This design was run with modified .lib files in place of the original ASAP7 PDK's. Gate delays, capacitances and power were changed (see the excerpt below), so these are not the results of the original ASAP7. The PDK's .lef, .gds and wire RC files are unchanged.

===== src/rtl/lsu_pkg.sv =====
// Shared funct3 codes, RAM byte-select encodings, FSM states and access-size helpers for the LSU.
package lsu_pkg;

    localparam logic [2:0] F3_LB  = 3'b000;
    localparam logic [2:0] F3_LH  = 3'b001;
    localparam logic [2:0] F3_LW  = 3'b010;
    localparam logic [2:0] F3_LBU = 3'b100;
    localparam logic [2:0] F3_LHU = 3'b101;

    localparam logic [1:0] SEL_BYTE = 2'd0;
    localparam logic [1:0] SEL_HALF = 2'd1;
    localparam logic [1:0] SEL_WORD = 2'd2;

    typedef enum logic [1:0] {
        IDLE,
        ACCESS,
        RESP
    } state_t;

    // funct3[1:0] encodes the width for every legal load and store
    function automatic logic [1:0] sel_of(input logic [2:0] f3);
        case (f3[1:0])
            2'b00:   return SEL_BYTE;
            2'b01:   return SEL_HALF;
            default: return SEL_WORD;
        endcase
    endfunction

    function automatic logic [2:0] size_of(input logic [2:0] f3);
        case (f3[1:0])
            2'b00:   return 3'd1;
            2'b01:   return 3'd2;
            default: return 3'd4;
        endcase
    endfunction

endpackage


===== src/rtl/load_extend.sv =====
// Sign/zero extension of the RAM read word for a load; purely combinational.
// No latency and no flow control: the caller samples the result when it needs it.
module load_extend
    import lsu_pkg::*;
(
    input  logic [2:0]  funct3,
    input  logic [31:0] word,
    output logic [31:0] data
);

    always_comb begin
        data = word;
        case (funct3)
            F3_LB:   data = {{24{word[7]}}, word[7:0]};
            F3_LBU:  data = {24'b0, word[7:0]};
            F3_LH:   data = {{16{word[15]}}, word[15:0]};
            F3_LHU:  data = {16'b0, word[15:0]};
            default: data = word;
        endcase
    end

endmodule


===== src/rtl/lsu.sv =====
// Load/store unit: one request at a time, one RAM access cycle, faults skip the RAM entirely.
// Response 2 cycles after the request (1 for faults); holds the response until rsp_ready, no new request meanwhile.
module lsu
    import lsu_pkg::*;
#(
    parameter int ADDR_LIMIT = 256
) (
    input  logic        clk,
    input  logic        rst,
    input  logic        req_valid,
    output logic        req_ready,
    input  logic        req_store,
    input  logic [2:0]  req_funct3,
    input  logic [31:0] req_addr,
    input  logic [31:0] req_wdata,
    output logic        rsp_valid,
    input  logic        rsp_ready,
    output logic [31:0] rsp_data,
    output logic        rsp_fault,
    output logic        ram_en,
    output logic        ram_we,
    output logic [1:0]  ram_byte_sel,
    output logic [31:0] ram_addr,
    output logic [31:0] ram_wdata,
    input  logic [31:0] ram_rdata
);

    state_t      state;
    logic        store_q;
    logic [2:0]  funct3_q;
    logic [31:0] ext_data;
    logic        f3_ok;
    logic        misaligned;
    logic [32:0] end_addr;
    logic        req_fault;

    always_comb begin
        f3_ok = 1'b0;
        case (req_funct3)
            F3_LB, F3_LH, F3_LW: f3_ok = 1'b1;
            F3_LBU, F3_LHU:      f3_ok = !req_store;
            default:             f3_ok = 1'b0;
        endcase
    end

    // 33-bit sum so an address near 2^32 cannot wrap back into range
    assign end_addr   = {1'b0, req_addr} + 33'(size_of(req_funct3));
    assign misaligned = (sel_of(req_funct3) == SEL_HALF && req_addr[0]) ||
                        (sel_of(req_funct3) == SEL_WORD && req_addr[1:0] != 2'b00);
    assign req_fault  = !f3_ok || misaligned || (end_addr > 33'(ADDR_LIMIT));

    load_extend u_load_extend (
        .funct3 (funct3_q),
        .word   (ram_rdata),
        .data   (ext_data)
    );

    always_ff @(posedge clk) begin
        if (rst) begin
            state        <= IDLE;
            req_ready    <= 1'b0;
            rsp_valid    <= 1'b0;
            rsp_data     <= '0;
            rsp_fault    <= 1'b0;
            ram_en       <= 1'b0;
            ram_we       <= 1'b0;
            ram_byte_sel <= '0;
            ram_addr     <= '0;
            ram_wdata    <= '0;
            store_q      <= 1'b0;
            funct3_q     <= '0;
        end else begin
            case (state)
                IDLE: begin
                    req_ready <= 1'b1;
                    if (req_valid && req_ready) begin
                        req_ready    <= 1'b0;
                        store_q      <= req_store;
                        funct3_q     <= req_funct3;
                        ram_addr     <= req_addr;
                        ram_byte_sel <= sel_of(req_funct3);
                        ram_wdata    <= req_wdata;
                        if (req_fault) begin
                            rsp_valid <= 1'b1;
                            rsp_fault <= 1'b1;
                            rsp_data  <= '0;
                            state     <= RESP;
                        end else begin
                            ram_en <= 1'b1;
                            ram_we <= req_store;
                            state  <= ACCESS;
                        end
                    end
                end
                ACCESS: begin
                    ram_en    <= 1'b0;
                    ram_we    <= 1'b0;
                    rsp_valid <= 1'b1;
                    rsp_fault <= 1'b0;
                    rsp_data  <= store_q ? 32'd0 : ext_data;
                    state     <= RESP;
                end
                RESP: begin
                    if (rsp_ready) begin
                        rsp_valid <= 1'b0;
                        rsp_fault <= 1'b0;
                        req_ready <= 1'b1;
                        state     <= IDLE;
                    end
                end
                default: state <= IDLE;
            endcase
        end
    end

endmodule

===== config.mk =====
export PLATFORM = asap7
export DESIGN_NAME = lsu
export DESIGN_NICKNAME = d
export VERILOG_FILES = /design/src/rtl/lsu_pkg.sv /design/src/rtl/load_extend.sv /design/src/rtl/lsu.sv
export SDC_FILE = /design/constraint.sdc
export NUM_CORES = 1
export LEC_CHECK = 0
export BUFFER_PORTS_ARGS = -buffer_cell BUFx2_ASAP7_75t_R
export CAP_MARGIN = 40
export CORE_UTILIZATION = 53
export CORNER = WC
export DETAILED_ROUTE_END_ITERATION = 8
export MAX_ROUTING_LAYER = M5
export PLACE_DENSITY = 0.82
export REMOVE_ABC_BUFFERS = 1
export SLEW_MARGIN = 20
export SYNTH_ARGS = -nofsm -noshare
export SYNTH_HDL_FRONTEND = slang
export SYNTH_HIERARCHICAL = 1
export SYNTH_MINIMUM_KEEP_SIZE = 0
export SYNTH_SLANG_ARGS = --single-unit
export WC_NLDM_LIB_FILES = /design/modified/asap7sc7p5t_AO_RVT_SS_nldm_211120.lib /design/modified/asap7sc7p5t_INVBUF_RVT_SS_nldm_220122.lib /design/modified/asap7sc7p5t_OA_RVT_SS_nldm_211120.lib /design/modified/asap7sc7p5t_SIMPLE_RVT_SS_nldm_211120.lib /design/modified/asap7sc7p5t_SEQ_RVT_SS_nldm_220123.lib

===== constraint.sdc =====
# times in ps, capacitances in fF
create_clock -name clk -period 1110 [get_ports clk]
set_clock_uncertainty 5 [all_clocks]
set_input_delay 333 -clock clk [delete_from_list [all_inputs] [get_ports clk]]
set_output_delay 333 -clock clk [all_outputs]
set_load 2 [all_outputs]

===== asap7_excerpts/config.mk =====
# From asap7/config.mk (excerpt)
# A value set with ?= is a default, which the design's own settings replace.
export DONT_USE_CELLS          = *x1p*_ASAP7* *xp*_ASAP7*
export DONT_USE_CELLS          += SDF* ICG*
export IO_PLACER_H             ?= M4
export IO_PLACER_V             ?= M5
export MIN_ROUTING_LAYER       ?= M2
export MIN_CLK_ROUTING_LAYER   ?= M4
export MAX_ROUTING_LAYER       ?= M7

===== asap7_excerpts/tech.lef =====
# From asap7/lef/asap7_tech_1x_201209.lef (excerpt)
LAYER M2
  TYPE ROUTING ;
  DIRECTION HORIZONTAL ;
  WIDTH 0.018 ;
  PITCH 0.045 0.036 ;
END M2
LAYER M3
  TYPE ROUTING ;
  DIRECTION VERTICAL ;
  PITCH 0.036 ;
  WIDTH 0.018 ;
END M3
LAYER M4
  TYPE ROUTING ;
  DIRECTION HORIZONTAL ;
  PITCH 0.048 ;
  WIDTH 0.024 ;
END M4
LAYER M5
  TYPE ROUTING ;
  DIRECTION VERTICAL ;
  PITCH 0.048 ;
  WIDTH 0.024 ;
END M5
LAYER M6
  TYPE ROUTING ;
  DIRECTION HORIZONTAL ;
  PITCH 0.064 ;
  WIDTH 0.032 ;
END M6
LAYER M7
  TYPE ROUTING ;
  DIRECTION VERTICAL ;
  PITCH 0.064 ;
  WIDTH 0.032 ;
  TYPE ROUTING ;
  DIRECTION VERTICAL ;
END M7
# From asap7/lef/asap7sc7p5t_28_R_1x_220121a.lef (excerpt)
SITE asap7sc7p5t
  CLASS CORE ;
  SIZE 0.054 BY 0.270 ;
END asap7sc7p5t

===== asap7_excerpts/setRC.tcl =====
# From asap7/setRC.tcl (excerpt)
# Resistance in kohm and capacitance in fF, per um of wire. Final timing uses extracted values instead.
set_layer_rc -layer M2 -resistance 4.62311E-02 -capacitance 1.84542E-01
set_layer_rc -layer M3 -resistance 3.63251E-02 -capacitance 1.53955E-01
set_layer_rc -layer M4 -resistance 2.03083E-02 -capacitance 1.89434E-01
set_layer_rc -layer M5 -resistance 1.93005E-02 -capacitance 1.71593E-01
set_layer_rc -layer M6 -resistance 1.18619E-02 -capacitance 1.76146E-01
set_layer_rc -layer M7 -resistance 1.25311E-02 -capacitance 1.47030E-01
set_wire_rc -signal -resistance 3.23151E-02 -capacitance 1.73323E-01
set_wire_rc -clock -resistance 5.13971E-02 -capacitance 1.44549E-01

===== asap7_excerpts/modified/cells.lib =====
/* modified .lib: these are not the original PDK's values */
/* Excerpt of the modified library that the flow read. Cells: for some kinds of gate, the type with
   the most total area after synthesis (run 1). Some cells of the worst setup path after layout (run
   1) are included. Some of that path's arcs have their delay table, with only the index points near
   the path's slews and loads. Where several tables fit an arc's edges, the slowest sets its delay;
   tables that set no delay on this path are left out. The other tables are samples, cut to their
   first index points. Units and nominal conditions, the same in each file, are given once. Other
   cells, attributes and tables are omitted. */
/* /design/modified/asap7sc7p5t_AO_RVT_SS_nldm_211120.lib (modified) */
library (asap7sc7p5t_AO_RVT_SS_nldm_211120) {
  delay_model : table_lookup;
  capacitive_load_unit (1,ff);
  leakage_power_unit : "1pW";
  time_unit : "1ps";
  voltage_unit : "1V";
  nom_voltage : 0.63;
  lu_table_template (delay_template_7x7_x1) {
    variable_1 : input_net_transition;
    variable_2 : total_output_net_capacitance;
  }
  cell (AO21x1_ASAP7_75t_R) {
    area : 0.08748;
    leakage_power () {
      value : 2201.89;
    }
    pin (Y) {
      direction : output;
      function : "(A1 * A2) + (B)";
      max_capacitance : 46.08;
    }
    pin (A1) {
      direction : input;
      capacitance : 0.463055;
    }
    pin (A2) {
      direction : input;
      capacitance : 0.475427;
    }
    pin (B) {
      direction : input;
      capacitance : 0.476227;
    }
  }
  cell (AO221x1_ASAP7_75t_R) {
    area : 0.1458;
    pin (Y) {
      direction : output;
      function : "(A1 * A2) + (B1 * B2) + (C)";
      max_capacitance : 46.08;
      timing () {
        related_pin : "B2";
        timing_sense : positive_unate;
        timing_type : combinational;
        when : "(A1 * !A2 * B1 * !C)";
        cell_fall (delay_template_7x7_x1) {
          index_1 ("80, 160, 320");
          index_2 ("0.72, 1.44");
          values ( \
            "65.2525, 71.2627", \
            "79.2917, 85.6076", \
            "97.7242, 104.519" \
          );
        }
      }
    }
    pin (A1) {
      direction : input;
      capacitance : 0.393439;
    }
    pin (A2) {
      direction : input;
      capacitance : 0.364201;
    }
    pin (B1) {
      direction : input;
      capacitance : 0.43529;
    }
    pin (B2) {
      direction : input;
      capacitance : 0.405955;
    }
    pin (C) {
      direction : input;
      capacitance : 0.403106;
    }
  }
  cell (AO32x1_ASAP7_75t_R) {
    area : 0.11664;
    pin (Y) {
      direction : output;
      function : "(A1 * A2 * A3) + (B1 * B2)";
      max_capacitance : 46.08;
      timing () {
        related_pin : "A3";
        timing_sense : positive_unate;
        timing_type : combinational;
        when : "(A1 * A2 * B1 * !B2)";
        cell_rise (delay_template_7x7_x1) {
          index_1 ("160, 320");
          index_2 ("0.72, 1.44");
          values ( \
            "59.5296, 66.2728", \
            "72.4888, 79.8957" \
          );
        }
      }
    }
    pin (A1) {
      direction : input;
      capacitance : 0.42028;
    }
    pin (A2) {
      direction : input;
      capacitance : 0.344569;
    }
    pin (A3) {
      direction : input;
      capacitance : 0.388039;
    }
    pin (B1) {
      direction : input;
      capacitance : 0.373853;
    }
    pin (B2) {
      direction : input;
      capacitance : 0.335785;
    }
  }
}
/* /design/modified/asap7sc7p5t_INVBUF_RVT_SS_nldm_220122.lib (modified) */
library (asap7sc7p5t_INVBUF_RVT_SS_nldm_211120) {
  lu_table_template (delay_template_7x7_x1) {
    variable_1 : input_net_transition;
    variable_2 : total_output_net_capacitance;
  }
  power_lut_template (power_template_7x7_x1) {
    variable_1 : input_transition_time;
    variable_2 : total_output_net_capacitance;
  }
  cell (BUFx2_ASAP7_75t_R) {
    area : 0.0729;
    leakage_power () {
      value : 1791.61;
    }
    pin (Y) {
      direction : output;
      function : "A";
      max_capacitance : 92.16;
      timing () {
        related_pin : "A";
        timing_sense : positive_unate;
        timing_type : combinational;
        cell_fall (delay_template_7x7_x1) {
          index_1 ("5, 10, 20");
          index_2 ("2.88, 5.76");
          values ( \
            "26.84, 33.3966", \
            "28.1988, 34.7647", \
            "31.2138, 37.771" \
          );
        }
      }
      internal_power () {
        related_pin : "A";
        rise_power (power_template_7x7_x1) {
          index_1 ("5, 10, 20");
          index_2 ("1.44, 2.88, 5.76");
          values ( \
            "0.205401, 0.214756, 0.222078", \
            "0.202562, 0.211603, 0.219003", \
            "0.196314, 0.203976, 0.211788" \
          );
        }
      }
    }
    pin (A) {
      direction : input;
      capacitance : 0.5065;
    }
  }
  cell (INVx1_ASAP7_75t_R) {
    area : 0.04374;
    leakage_power () {
      value : 664.729;
    }
    pin (Y) {
      direction : output;
      function : "!A";
      max_capacitance : 46.08;
      timing () {
        related_pin : "A";
        timing_sense : negative_unate;
        timing_type : combinational;
        cell_rise (delay_template_7x7_x1) {
          index_1 ("5, 10, 20");
          index_2 ("0.72, 1.44, 2.88");
          values ( \
            "7.94882, 11.6986, 19.103", \
            "9.3644, 13.1401, 20.5529", \
            "12.168, 16.023, 23.4525" \
          );
        }
      }
    }
    pin (A) {
      direction : input;
      capacitance : 0.526677;
    }
  }
}
/* /design/modified/asap7sc7p5t_OA_RVT_SS_nldm_211120.lib (modified) */
library (asap7sc7p5t_OA_RVT_SS_nldm_211120) {
  lu_table_template (delay_template_7x7_x1) {
    variable_1 : input_net_transition;
    variable_2 : total_output_net_capacitance;
  }
  power_lut_template (power_template_7x7_x1) {
    variable_1 : input_transition_time;
    variable_2 : total_output_net_capacitance;
  }
  cell (OA211x2_ASAP7_75t_R) {
    area : 0.11664;
    leakage_power () {
      value : 3097.71;
    }
    pin (Y) {
      direction : output;
      function : "(A1 * B * C) + (A2 * B * C)";
      max_capacitance : 92.16;
      internal_power () {
        related_pin : "C";
        when : "(!A1 * A2 * B)";
        rise_power (power_template_7x7_x1) {
          index_1 ("5, 10, 20");
          index_2 ("1.44, 2.88");
          values ( \
            "0.14132, 0.145023", \
            "0.140655, 0.14437", \
            "0.139485, 0.143495" \
          );
        }
      }
    }
    pin (A1) {
      direction : input;
      capacitance : 0.434417;
    }
    pin (A2) {
      direction : input;
      capacitance : 0.462147;
    }
    pin (B) {
      direction : input;
      capacitance : 0.350344;
    }
    pin (C) {
      direction : input;
      capacitance : 0.36015;
    }
  }
  cell (OA21x2_ASAP7_75t_R) {
    area : 0.10206;
    pin (Y) {
      direction : output;
      function : "(A1 * B) + (A2 * B)";
      max_capacitance : 92.16;
      timing () {
        related_pin : "A2";
        timing_sense : positive_unate;
        timing_type : combinational;
        cell_fall (delay_template_7x7_x1) {
          index_1 ("20, 40, 80");
          index_2 ("11.52, 23.04");
          values ( \
            "89.5048, 126.219", \
            "97.1395, 133.863", \
            "111.525, 148.155" \
          );
        }
      }
    }
    pin (A1) {
      direction : input;
      capacitance : 0.492485;
    }
    pin (A2) {
      direction : input;
      capacitance : 0.521207;
    }
    pin (B) {
      direction : input;
      capacitance : 0.510344;
    }
  }
}
/* /design/modified/asap7sc7p5t_SIMPLE_RVT_SS_nldm_211120.lib (modified) */
library (asap7sc7p5t_SIMPLE_RVT_SS_nldm_211120) {
  lu_table_template (delay_template_7x7_x1) {
    variable_1 : input_net_transition;
    variable_2 : total_output_net_capacitance;
  }
  cell (AND4x1_ASAP7_75t_R) {
    area : 0.10206;
    leakage_power () {
      value : 1743.08;
    }
    pin (Y) {
      direction : output;
      function : "(A * B * C * D)";
      max_capacitance : 46.08;
      timing () {
        related_pin : "A";
        timing_sense : positive_unate;
        timing_type : combinational;
        cell_rise (delay_template_7x7_x1) {
          index_1 ("5, 10");
          index_2 ("0.72, 1.44");
          values ( \
            "32.5216, 37.9287", \
            "33.3836, 38.7714" \
          );
        }
      }
    }
    pin (A) {
      direction : input;
      capacitance : 0.436918;
    }
    pin (B) {
      direction : input;
      capacitance : 0.403643;
    }
    pin (C) {
      direction : input;
      capacitance : 0.400774;
    }
    pin (D) {
      direction : input;
      capacitance : 0.41592;
    }
  }
  cell (NAND2x2_ASAP7_75t_R) {
    area : 0.1458;
    pin (Y) {
      direction : output;
      function : "(!A) + (!B)";
      max_capacitance : 92.16;
      timing () {
        related_pin : "A";
        timing_sense : negative_unate;
        timing_type : combinational;
        cell_rise (delay_template_7x7_x1) {
          index_1 ("40, 80, 160");
          index_2 ("11.52, 23.04");
          values ( \
            "63.6816, 102.376", \
            "79.2589, 118.331", \
            "107.901, 150.273" \
          );
        }
      }
    }
    pin (A) {
      direction : input;
      capacitance : 1.86287;
    }
    pin (B) {
      direction : input;
      capacitance : 1.98739;
    }
  }
  cell (NAND3x1_ASAP7_75t_R) {
    area : 0.16038;
    leakage_power () {
      value : 1120.01;
    }
    pin (Y) {
      direction : output;
      function : "(!A) + (!B) + (!C)";
      max_capacitance : 46.08;
    }
    pin (A) {
      direction : input;
      capacitance : 1.25351;
    }
    pin (B) {
      direction : input;
      capacitance : 1.21795;
    }
    pin (C) {
      direction : input;
      capacitance : 1.16405;
    }
  }
  cell (NOR2x1_ASAP7_75t_R) {
    area : 0.08748;
    leakage_power () {
      value : 1447.21;
    }
    pin (Y) {
      direction : output;
      function : "(!A * !B)";
      max_capacitance : 46.08;
      timing () {
        related_pin : "A";
        timing_sense : negative_unate;
        timing_type : combinational;
        cell_rise (delay_template_7x7_x1) {
          index_1 ("5, 10");
          index_2 ("0.72, 1.44, 2.88");
          values ( \
            "13.108, 17.4791, 26.1259", \
            "14.6422, 19.0457, 27.728" \
          );
        }
      }
    }
    pin (A) {
      direction : input;
      capacitance : 0.883793;
    }
    pin (B) {
      direction : input;
      capacitance : 0.898315;
    }
  }
  cell (OR3x1_ASAP7_75t_R) {
    area : 0.08748;
    leakage_power () {
      value : 1333.93;
    }
    pin (Y) {
      direction : output;
      function : "(A) + (B) + (C)";
      max_capacitance : 46.08;
    }
    pin (A) {
      direction : input;
      capacitance : 0.433851;
    }
    pin (B) {
      direction : input;
      capacitance : 0.403613;
    }
    pin (C) {
      direction : input;
      capacitance : 0.404025;
    }
  }
  cell (OR5x1_ASAP7_75t_R) {
    area : 0.11664;
    pin (Y) {
      direction : output;
      function : "(A) + (B) + (C) + (D) + (E)";
      max_capacitance : 46.08;
      timing () {
        related_pin : "B";
        timing_sense : positive_unate;
        timing_type : combinational;
        cell_fall (delay_template_7x7_x1) {
          index_1 ("20, 40");
          index_2 ("0.72, 1.44, 2.88");
          values ( \
            "83.9285, 92.9079, 107.102", \
            "88.5861, 97.5813, 111.756" \
          );
        }
      }
    }
    pin (A) {
      direction : input;
      capacitance : 0.381616;
    }
    pin (B) {
      direction : input;
      capacitance : 0.343444;
    }
    pin (C) {
      direction : input;
      capacitance : 0.342223;
    }
    pin (D) {
      direction : input;
      capacitance : 0.343234;
    }
    pin (E) {
      direction : input;
      capacitance : 0.372619;
    }
  }
  cell (XNOR2x2_ASAP7_75t_R) {
    area : 0.16038;
    leakage_power () {
      value : 4231.15;
    }
    pin (Y) {
      direction : output;
      function : "(A * B) + (!A * !B)";
      max_capacitance : 92.16;
      timing () {
        related_pin : "A";
        timing_sense : positive_unate;
        timing_type : combinational;
        when : "B";
        cell_rise (delay_template_7x7_x1) {
          index_1 ("5, 10, 20");
          index_2 ("1.44, 2.88, 5.76");
          values ( \
            "21.5914, 25.576, 32.4609", \
            "22.4874, 26.4735, 33.359", \
            "24.2535, 28.2323, 35.1199" \
          );
        }
      }
    }
    pin (A) {
      direction : input;
      capacitance : 0.947301;
    }
    pin (B) {
      direction : input;
      capacitance : 0.901731;
    }
  }
}
/* /design/modified/asap7sc7p5t_SEQ_RVT_SS_nldm_220123.lib (modified) */
library (asap7sc7p5t_SEQ_RVT_SS_nldm_220123) {
  lu_table_template (delay_template_7x7) {
    variable_1 : input_net_transition;
    variable_2 : total_output_net_capacitance;
  }
  power_lut_template (passive_power_template_7x1) {
    variable_1 : input_transition_time;
  }
  cell (DFFHQNx1_ASAP7_75t_R) {
    area : 0.2916;
    leakage_power () {
      value : 3463.06;
    }
    pin (QN) {
      direction : output;
      function : "IQN";
      max_capacitance : 46.08;
      timing () {
        related_pin : "CLK";
        timing_sense : non_unate;
        timing_type : rising_edge;
        cell_rise (delay_template_7x7) {
          index_1 ("5, 10");
          index_2 ("0.72, 1.44");
          values ( \
            "53.7369, 59.6971", \
            "55.1464, 61.1025" \
          );
        }
      }
    }
    pin (CLK) {
      direction : input;
      capacitance : 0.433239;
      internal_power () {
        when : "(!D * !QN)";
        fall_power (passive_power_template_7x1) {
          index_1 ("5, 10, 20");
          values ( \
            "0.424224, 0.422247, 0.418396" \
          );
        }
      }
    }
    pin (D) {
      direction : input;
      capacitance : 0.508984;
    }
    ff (IQN,IQNN) {
      clocked_on : "CLK";
      next_state : "!D";
    }
  }
}

The following results are with the modified .lib, not the original.
; The excerpt's cells in the synthesized netlist (run 1)
[synth_cell_usage]
columns = cell, n, area_um2
row1 = DFFHQNx1, 108, 31.493
row2 = BUFx2, 127, 9.258
row3 = OA211x2, 75, 8.748
row4 = AO21x1, 87, 7.611
row5 = INVx1, 120, 5.249
row6 = AO32x1, 33, 3.849
row7 = AND4x1, 23, 2.347
row8 = XNOR2x2, 9, 1.443
row9 = NAND3x1, 6, 0.962
row10 = NOR2x1, 8, 0.700
row11 = OR3x1, 5, 0.437
row12 = OA21x2, 4, 0.408
row13 = OR5x1, 3, 0.350
row14 = AO221x1, 2, 0.292
row15 = NAND2x2, 1, 0.146
row16 = other types (18), 125, 13.866
row17 = all cells, 736, 87.159

; Worst setup path after layout (run 1), arc by arc
; Extracted parasitics: loads include the wires, and delays are computed at the effective capacitance, not at the whole load.
[layout_path_start]
path_type = input -> register
port_arrival_ps = 333.0
[layout_arcs]
columns = cell, arc, edge_in_out, wire_delay_in_ps, in_slew_ps, fanout, output_load_fF, arc_delay_ps
row1 = BUFx2, A -> Y, fall -> fall, 0.2, 0.5, 5, 3.07, 25.9
row2 = OA21x2, A1 -> Y, fall -> fall, 0.5, 19.4, 6, 3.75, 61.2
row3 = OA21x2, A2 -> Y, fall -> fall, 0.6, 38.9, 19, 14.36, 104.1
row4 = AO221x1, B2 -> Y, fall -> fall, 1.9, 111.1, 1, 0.54, 69.2
row5 = AO221x1, C -> Y, fall -> fall, 0.0, 20.7, 1, 0.45, 49.2
row6 = OR5x1, E -> Y, fall -> fall, 0.0, 17.5, 1, 0.59, 91.3
row7 = OR5x1, B -> Y, fall -> fall, 0.1, 30.5, 1, 2.00, 100.7
row8 = NAND2x2, A -> Y, fall -> rise, 0.2, 51.8, 34, 19.71, 90.8
row9 = AO32x1, A3 -> Y, rise -> rise, 10.9, 174.4, 1, 0.73, 60.8
[layout_path_end]
arrival_time_ps = 1000.7
t_required_ps = 1164.1
path_slack_ps = 163.4

The following results are with the modified .lib, not the original.
==> flow_summary.yaml, run 1 <==
status:
  status: "finished, final reports clean"
setup_path:
  slowest_delay_ps: 104
  crit_path_end: "rsp_data[22]"
  arrival_ps: 1001
  cp_max_fo: 34
  path_cells: "BUFx2 > OA21x2 > OA21x2 > AO221x1 > AO221x1 > OR5x1 > OR5x1 > NAND2x2 > AO32x1"
  crit_slowest_cell: "OA21x2"
  startpoint_type: "primary input"
  end_kind: "flop"
  r2r_slack_ps: 636
  reg2reg_from: "state[0]"
  required_ps: 1164
  worstSetupPathType: "primary input to flop"
  reg2reg_to: "rsp_data[22]"
  startpoint: "req_funct3[0]"
  rr_worst_depth: 4
drt:
  ant_nets: 0
  wl_m3_um: 789
  post_drt_wl_per_cell_um: 2.11
  wl_m2_um: 763
  maxUsedRoutingLayer: "M5"
  wl_um: 1890
  m4_wirelength_um: 245
  num_vias: 6689
  drc: 0
  vias_per_cell: 7.48
  first_iter_violations: 231
  firstDrtPassIters: 4
yosys:
  yosys.cell_count.top_type: "BUFx2"
  async_flop_share_pct: 0
  synth_cells: 736
  synth_top_area_cell: "DFFHQNx1"
  syn_area_um2: 87.2
  synth-warning-count: 33
  synth_area_leaders: "DFFHQNx1 (36%), BUFx2 (11%), OA211x2 (10%)"
  synth.avg_cell_area_um2: 0.118
  ys_seq_elements: 108
  yosysTopAreaCellShare_pct: 36.1
  ys.flop_type: "DFFHQNx1"
  ys_types: 33
  synthTopCellsByCount: "BUFx2 (127), INVx1 (120), DFFHQNx1 (108)"
  seq_area_frac_synth_pct: 36.1
power_and_ir_drop:
  power_frac_comb_pct: 24.0
  vdd_drop_max_v: 0.000747
  p_sw_mw: 0.0496
  intPower_mw: 0.156
  seqPwrFrac_pct: 44.6
  power_frac_clock_pct: 31.4
  swShare_pct: 23.9
  power_density_mw_per_mm2: 2190
  p_leak_nw: 1320
floorplanning:
  core_um2: 162
  fp-row-count: 47
  num_io_pins: 207
  die_y_um: 14.8
  dieArea_um2: 220
  die_x_um: 14.8
  start_util_pct: 53.9
cts:
  ctsLongestPathBuffers: 2
  cts_tree: "built"
  cts.hold.buffers_added: 0
  cts_resized: 0
  htree_levels: 3
  cts.clk_slew.worst_paths_ps: 36
  cts_setup_buffers: 0
  numCtsBuffers: 9
  insertion_delay_ps: 79
  clock_sinks: 108
  cts-root-buf: "BUFx4"
timing:
  finalMaxSlewViolations: 0
  timing.fmax_mhz: 1060
  fin_crit_sh_pct: 85.3
  worst_pin_slew_ps: 224
  timing_hold_violations_final: 0
  setup_tns_ps: 0
  finalSetupViolCount: 0
  post-route-min-period_ps: 947
  slew_headroom_pct: 29.9
  fin_ws_ps: 163
  rsz0062_at_grt: "no"
global_routing:
  grt_usage_pct: 13.1
  grt_max_degree: 72
  grt_pass1_wl_um: 2910
  grt_pass1_vias: 5831
  overflow: 0
cells_and_area:
  stdcell_area_um2: 94.5
  fin_cells: 894
  synthToLayoutAreaGrowth_pct: 8.46
  insertedDiodeCount: 0
  final_core_util_pct: 58.5
  fillCellCount: 848
  finalNetCount: 899
  drive_above_1_share_pct: 44.3
placed_design:
  hpwl_um: 1360
  port_buffers: 206
  dp_cells: 878
  pre_cts_slack_ps: 93.2
  gp_congestion: 0.653
  place_area_um2: 92.6
hold_path:
  hold_class: "flop to flop"
run:
  cap_viol_max_count: 0
[flip-flops by register name, indices dropped and copies added, names as in the netlist, 2 cells and up]
signal / cells
funct3_q: 2
ram_addr: 32
ram_byte_sel: 2
ram_wdata: 32
rsp_data: 32
state: 2
[final cells by class]
| cell class | instances | area [um2] | area share [%] |
|---|---|---|---|
| flip-flops and latches | 108 | 31.5 | 33.3 |
| inverters | 120 | 5.26 | 5.57 |
| clock buffers | 15 | 1.85 | 1.96 |
| repair buffers | 211 | 15.4 | 16.3 |
| clock inverters | 1 | 0.117 | 0.123 |
| multi-input cells | 345 | 37.7 | 39.8 |
| well taps | 94 | 2.74 | 2.90 |
[worst min path at each step]
stage	start	endpoint	slack [ps]	cells after the start
5_1_grt	rsp_valid	rsp_valid	76	1
3_5_place_dp	rsp_valid	rsp_valid	66	1
6_report	rsp_valid	rsp_valid	69	1
3_3_place_gp	rsp_valid	rsp_valid	66	1
2_1_floorplan	rsp_valid	rsp_valid	63	1
4_1_cts	rsp_valid	rsp_valid	71	1
[layout by cell type, fill, tap and decap left out, types with 9 or more instances in the layout]
| cell | Yosys | final |
|---|---|---|
| INVx1 | 120 | 119 |
| AND3x1 | 15 | 15 |
| AND5x1 | 11 | 11 |
| AND4x1 | 23 | 23 |
| AND2x2 | 12 | 12 |
| XNOR2x2 | 9 | 9 |
| OA211x2 | 75 | 75 |
| BUFx2 | 127 | 212 |
| AO21x1 | 87 | 87 |
| AO32x1 | 33 | 33 |
| AO22x2 | 10 | 10 |
| BUFx4 | 0 | 9 |
| DFFHQNx1 | 108 | 107 |
[per-stage QoR]
stage	power (mW)	hold WS (ps)
after global routing	0.213	75.7
after detailed placement	0.145	66.0
after CTS	0.208	70.9
final	0.207	68.7
after global placement	0.145	66.1
after floorplan	0.127	62.7
[critical path, delay by kind of cell]
family                 cells  cell delay, ps
and+or+nand+nor            3             283
buffers and inverters      1              26
AOI/OAI and AO/OA          5             344
[routing by layer]
metal | vias up | track usage [%]
M5 | 0 | 3.94
M3 | 528 | 16.9
M7 | - | -
M1 | 2567 | -
M2 | 3495 | 25.3
M6 | 0 | -
M4 | 99 | 3.79
[cell families (layout without fill, tap and decap cells)]
family / Yosys count / in the layout / synth area share (%)
AOI/OAI and AO/OA: 232 / 232 / 29.0
xor gates and xnor gates: 17 / 17 / 3.13
buffers and inverters: 283 / 347 / 20.7
DFF: 108 / 108 / 36.1
and+or+nand+nor: 96 / 96 / 11.1
[power by group through the flow]
stage | Combinational (mW) | Clock, mW | Sequential (mW)
2_1_floorplan | 0.0316 | 0 | 0.0957
3_3_place_gp | 0.0494 | 0 | 0.0958
3_5_place_dp | 0.0495 | 0 | 0.0958
4_1_cts | 0.0497 | 0.0657 | 0.0924
5_1_grt | 0.0518 | 0.0683 | 0.0925
6_report | 0.0498 | 0.0651 | 0.0923
Note: power is estimated with default switching activity, not from simulation.
==> inputs of run 2 (changes only) <==
Settings changed: CORE_ASPECT_RATIO set to 0.6, GPL_ROUTABILITY_DRIVEN set to 0.
The following results are with the modified .lib, not the original.
==> run 2 against run 1 <==
Against the previous run:
- hold slack worse by 2.2 ps
- total power is 4.0% lower
- fmax is 0.44% higher
- cell area is 0.77% lower
- global-route usage is 0.40 points higher
- largest cell class unchanged
==> flow_summary.yaml, run 2 (synthesized netlist as in run 1, its figures left out) <==
cells_and_area:
  final_common_cell: "BUFx2"
  reg_top3: "ram_addr x32, ram_wdata x32, rsp_data x32"
  synthToLayoutAreaGrowth_pct: 7.63
  finalNetCount: 898
  drive_above_1_share_pct: 44.1
  most-common-layout-cells: "BUFx2 (209), INVx1 (119), DFFHQNx1 (107)"
  fillCellCount: 846
  insertedDiodeCount: 0
drt:
  drc: 0
  num_vias: 6668
  first_iter_violations: 224
  wl_um: 1930
  vias_per_cell: 7.66
  firstDrtPassIters: 3
  post_drt_wl_per_cell_um: 2.22
  m4_wirelength_um: 327
  wl_m2_um: 806
  wl_m3_um: 707
  ant_nets: 0
floorplanning:
  core_um2: 161
  dieArea_um2: 221
  start_util_pct: 54.3
  die_y_um: 11.9
  fp-row-count: 36
  die_x_um: 18.6
  num_io_pins: 207
power_and_ir_drop:
  vdd_drop_max_v: 0.000921
  p_leak_nw: 1320
  total_power_mw: 0.199
  power_density_mw_per_mm2: 2120
placed_design:
  hpwl_um: 1410
  port_buffers: 206
setup_path:
  crit_cells: 9
  cp_top_family: "compound AO/OA/AOI/OAI gates"
  path_buf_inv: 1
  reg2reg_to: "ram_addr[28]"
  startpoint: "req_funct3[0]"
  cp_max_fo: 34
  required_ps: 1164
  path_cells: "BUFx2 > OA21x2 > OA21x2 > AO221x1 > AO221x1 > OR5x1 > OR5x1 > NAND2x2 > AO32x1"
  worstSetupPathType: "primary input to flop"
  startpoint_type: "primary input"
  crit_path_end: "rsp_data[5]"
  crit_slowest_cell: "OA21x2"
  rr_worst_depth: 3
  arrival_ps: 996
  reg2reg_from: "state[0]"
  r2r_slack_ps: 599
  end_kind: "flop"
  slowest_delay_ps: 103
cts:
  cts_resized: 0
  htree_levels: 3
  clock_sinks: 108
  cts-root-buf: "BUFx4"
  cts.clk_slew.worst_paths_ps: 37
  ctsLongestPathBuffers: 2
  insertion_delay_ps: 79
  numCtsBuffers: 9
  cts_setup_buffers: 0
  cts_tree: "built"
  cts.hold.buffers_added: 0
timing:
  fin_crit_sh_pct: 84.9
  post-route-min-period_ps: 942
  whs_ps: 66.5
  rsz0062_at_grt: "no"
  timing_hold_violations_final: 0
  finalSetupViolCount: 0
  worst_pin_slew_ps: 237
  slew_headroom_pct: 25.8
  setup_tns_ps: 0
  timing.fmax_mhz: 1060
  finalMaxSlewViolations: 0
hold_path:
  hold_class: "flop to flop"
  whs_path_depth: 1
global_routing:
  grt_usage_pct: 13.5
  grt_pass1_vias: 5838
  grt_pass1_wl_um: 2930
  overflow: 0
  grt_max_degree: 66
status:
  status: "finished, final reports clean"
run:
  cap_viol_max_count: 0
[run 2: changes by cell type in the layout (fill, tap and decap cells not counted)]
cell and change:
BUFx2 -3, INVx8 +1, INVx5 +1, BUFx8 -3, BUFx3 +1, CKINVDCx5p33 +1
[run 2: cell type report]
class	count	area [um2]	area share [%]
flip-flops and latches	108	31.5	33.6
repair buffers	210	15.3	16.4
inverters	120	5.26	5.61
well taps	72	2.10	2.24
clock buffers	11	1.25	1.34
multi-input cells	345	37.7	40.1
clock inverters	4	0.685	0.730
[run 2: power breakdown]
part	internal (mW)	switching [mW]
registers	0.0907	0.00126
clock network	0.0262	0.0305
logic	0.0296	0.0192
[run 2: worst min path at each step]
stage | from | end | slack [ps]
finish | rsp_valid | rsp_valid | 66
global route | rsp_valid | rsp_valid | 68
CTS | rsp_valid | rsp_valid | 67
detailed placement | rsp_valid | rsp_valid | 67
global placement | rsp_valid | rsp_valid | 66
floorplan | rsp_valid | rsp_valid | 63
[run 2: worst reg2reg max path: cells and delay by family, from the launching register on]
kind / cells / stage delay [ps]
AND/OR/NAND/NOR: 1 / 153
flip-flops: 1 / 128
AO/OA/AOI/OAI: 1 / 99
buffers and inverters: 1 / 110
[run 2: layer usage]
metal | share of wire (%) | track usage [%] | vias to the layer above
M7 | 0 | - | -
M6 | 0 | - | 0
M5 | 4.6 | 2.93 | 0
M4 | 17 | 6.14 | 104
M3 | 37 | 15.4 | 552
M2 | 42 | 27.0 | 3448
M1 | - | - | 2564
[run 2: per-stage QoR]
step	instance area (um2)	setup slack, ps	cells	util (%)
global route	93.8	161	870	58.4
CTS	93.8	179	870	58.4
floorplan	74.4	48.6	573	-
finish	93.8	168	870	58.4
detailed placement	91.9	95.8	855	57.2
global placement	91.9	101	855	57.2
==> inputs of run 3 (changes only) <==
Settings changed: CORE_UTILIZATION 53 to 48, PLACE_DENSITY 0.82 to 0.79.
Clock period 1110 ps to 810 ps, I/O delays scaled along.
The following results are with the modified .lib, not the original.
==> run 3 against run 2 <==
Against the previous run:
- sequential cell count did not move
- routed wire length rose by 2.8%
- critical path depth rose by 1
- clock-buffer cell count fell by 2
- highest routed layer unchanged
- critical path type unchanged
==> flow_summary.yaml, run 3 (synthesized netlist as in run 1, its figures left out) <==
global_routing:
  grt_usage_pct: 12.9
  overflow: 0
  grt_pass1_vias: 6214
  grt_pass1_wl_um: 3090
  grt_max_degree: 76
status:
  status: "finished, final reports clean"
timing:
  finalMaxSlewViolations: 0
  timing.fmax_mhz: 1320
  fin_crit_sh_pct: 93.3
  worst_pin_slew_ps: 218
  post-route-min-period_ps: 756
  setup_tns_ps: 0
  finalSetupViolCount: 0
  slew_headroom_pct: 31.9
  rsz0062_at_grt: "no"
  timing_hold_violations_final: 0
hold_path:
  holdPathEnd: "rsp_valid"
  hold_path.startpoint: "rsp_valid"
  whs_path_depth: 1
  hold_class: "flop to flop"
power_and_ir_drop:
  p_leak_nw: 1380
  vdd_drop_max_v: 0.00116
  seqPwrFrac_pct: 46.0
  swShare_pct: 27.5
  power_density_mw_per_mm2: 2820
  p_sw_mw: 0.0755
  intPower_mw: 0.198
  power_frac_comb_pct: 25.7
  power_frac_clock_pct: 28.3
floorplanning:
  core_um2: 178
  num_io_pins: 207
  dieArea_um2: 241
  start_util_pct: 49.0
  die_x_um: 19.4
  fp-row-count: 38
  die_y_um: 12.4
cts:
  cts.clk_slew.worst_paths_ps: 42
  cts_tree: "built"
  cts-root-buf: "BUFx4"
  cts.hold.buffers_added: 0
  insertion_delay_ps: 81
  cts_setup_buffers: 0
  ctsLongestPathBuffers: 2
  numCtsBuffers: 9
  cts_resized: 0
  clock_sinks: 108
  htree_levels: 3
placed_design:
  port_buffers: 206
  dp_cells: 896
  hpwl_um: 1500
cells_and_area:
  synthToLayoutAreaGrowth_pct: 12.0
  final_common_cell: "BUFx2"
  insertedDiodeCount: 0
  drive_above_1_share_pct: 46.7
  finalNetCount: 935
  fin_cells: 912
  most-common-layout-cells: "BUFx2 (239), INVx1 (119), DFFHQNx1 (107)"
  reg_top3: "ram_addr x32, ram_wdata x32, rsp_data x32"
drt:
  post_drt_wl_per_cell_um: 2.17
  first_iter_violations: 222
  firstDrtPassIters: 4
  wl_um: 1980
  vias_per_cell: 7.51
  drc: 0
  num_vias: 6848
  ant_nets: 0
setup_path:
  required_ps: 866
  rr_worst_depth: 3
  cp_max_fo: 18
  slowest_delay_ps: 99
  arrival_ps: 812
  worstSetupPathType: "primary input to flop"
  r2r_slack_ps: 326
  path_common_cell: "OR5x1"
  crit_slowest_cell: "OR5x1"
  end_kind: "flop"
  reg2reg_from: "state[0]"
  path_cells: "BUFx2 > OA21x2 > OA211x2 > XOR2x2 > OR4x1 > OR5x1 > OR5x1 > NAND2x2 > BUFx6f > AO32x1"
  startpoint_type: "primary input"
  reg2reg_to: "ram_addr[21]"
run:
  cap_viol_max_count: 0
run 3: cell types whose count changed in the layout (fill, tap and decap cells not counted), sizes merged:
cell / previous run / this run
CKINVDC: 1 / 4
BUF: 221 / 256
run 3: power groups by stage:
stage / sequential (mW) / clock, mW / combinational, mW
floorplan: 0.131 / 0 / 0.0431
global placement: 0.131 / 0 / 0.0703
detailed placement: 0.131 / 0 / 0.0705
CTS: 0.126 / 0.0792 / 0.0707
global route: 0.127 / 0.0822 / 0.0737
finish: 0.126 / 0.0778 / 0.0707
run 3: worst max-delay path by stage:
stage                             start          end  slack [ps]  cells past startpoint
after detailed placement  req_funct3[0]  rsp_data[5]         -27                     10
final                     req_funct3[0]  rsp_data[5]          54                     10
after global routing      req_funct3[0]  rsp_data[5]          46                     10
after global placement    req_funct3[0]  rsp_data[6]         -23                     10
after CTS                 req_funct3[0]  rsp_data[5]          59                     10
after floorplan               req_valid    req_ready        -161                      3
run 3: critical path: cells and delay by family:
kind | cells | cell delay [ps]
AND/OR/NAND/NOR | 4 | 299
buffers and inverters | 2 | 60
AO/OA/AOI/OAI | 3 | 175
XOR/XNOR | 1 | 29
run 3: area by class of cell:
type / instances / area, um2
fillers: 902 / 80.2
multi-input cells: 345 / 37.7
flip-flops and latches: 108 / 31.5
repair buffers: 247 / 18.3
inverters: 120 / 5.26
well taps: 76 / 2.22
clock inverters: 7 / 1.72
clock buffers: 9 / 0.919
run 3: per-stage QoR:
stage,cell area (um2),util [%],setup WS [ps],power (mW),hold slack [ps]
2_1_floorplan,74.4,-,-161,0.174,62.7
3_3_place_gp,95.0,53.4,-23.3,0.201,67.7
3_5_place_dp,95.0,53.4,-27.0,0.202,67.8
4_1_cts,97.6,54.9,58.5,0.276,68.2
5_1_grt,97.6,54.9,46.4,0.282,72.5
6_report,97.6,54.9,53.9,0.275,67.8
run 3: layer usage:
metal	GRT usage (%)	wire length, um	up-vias
M6	-	0	0
M7	-	0	-
M3	15.7	765	619
M2	25.0	824	3489
M4	5.49	317	101
M1	-	-	2639
M5	2.56	75	0
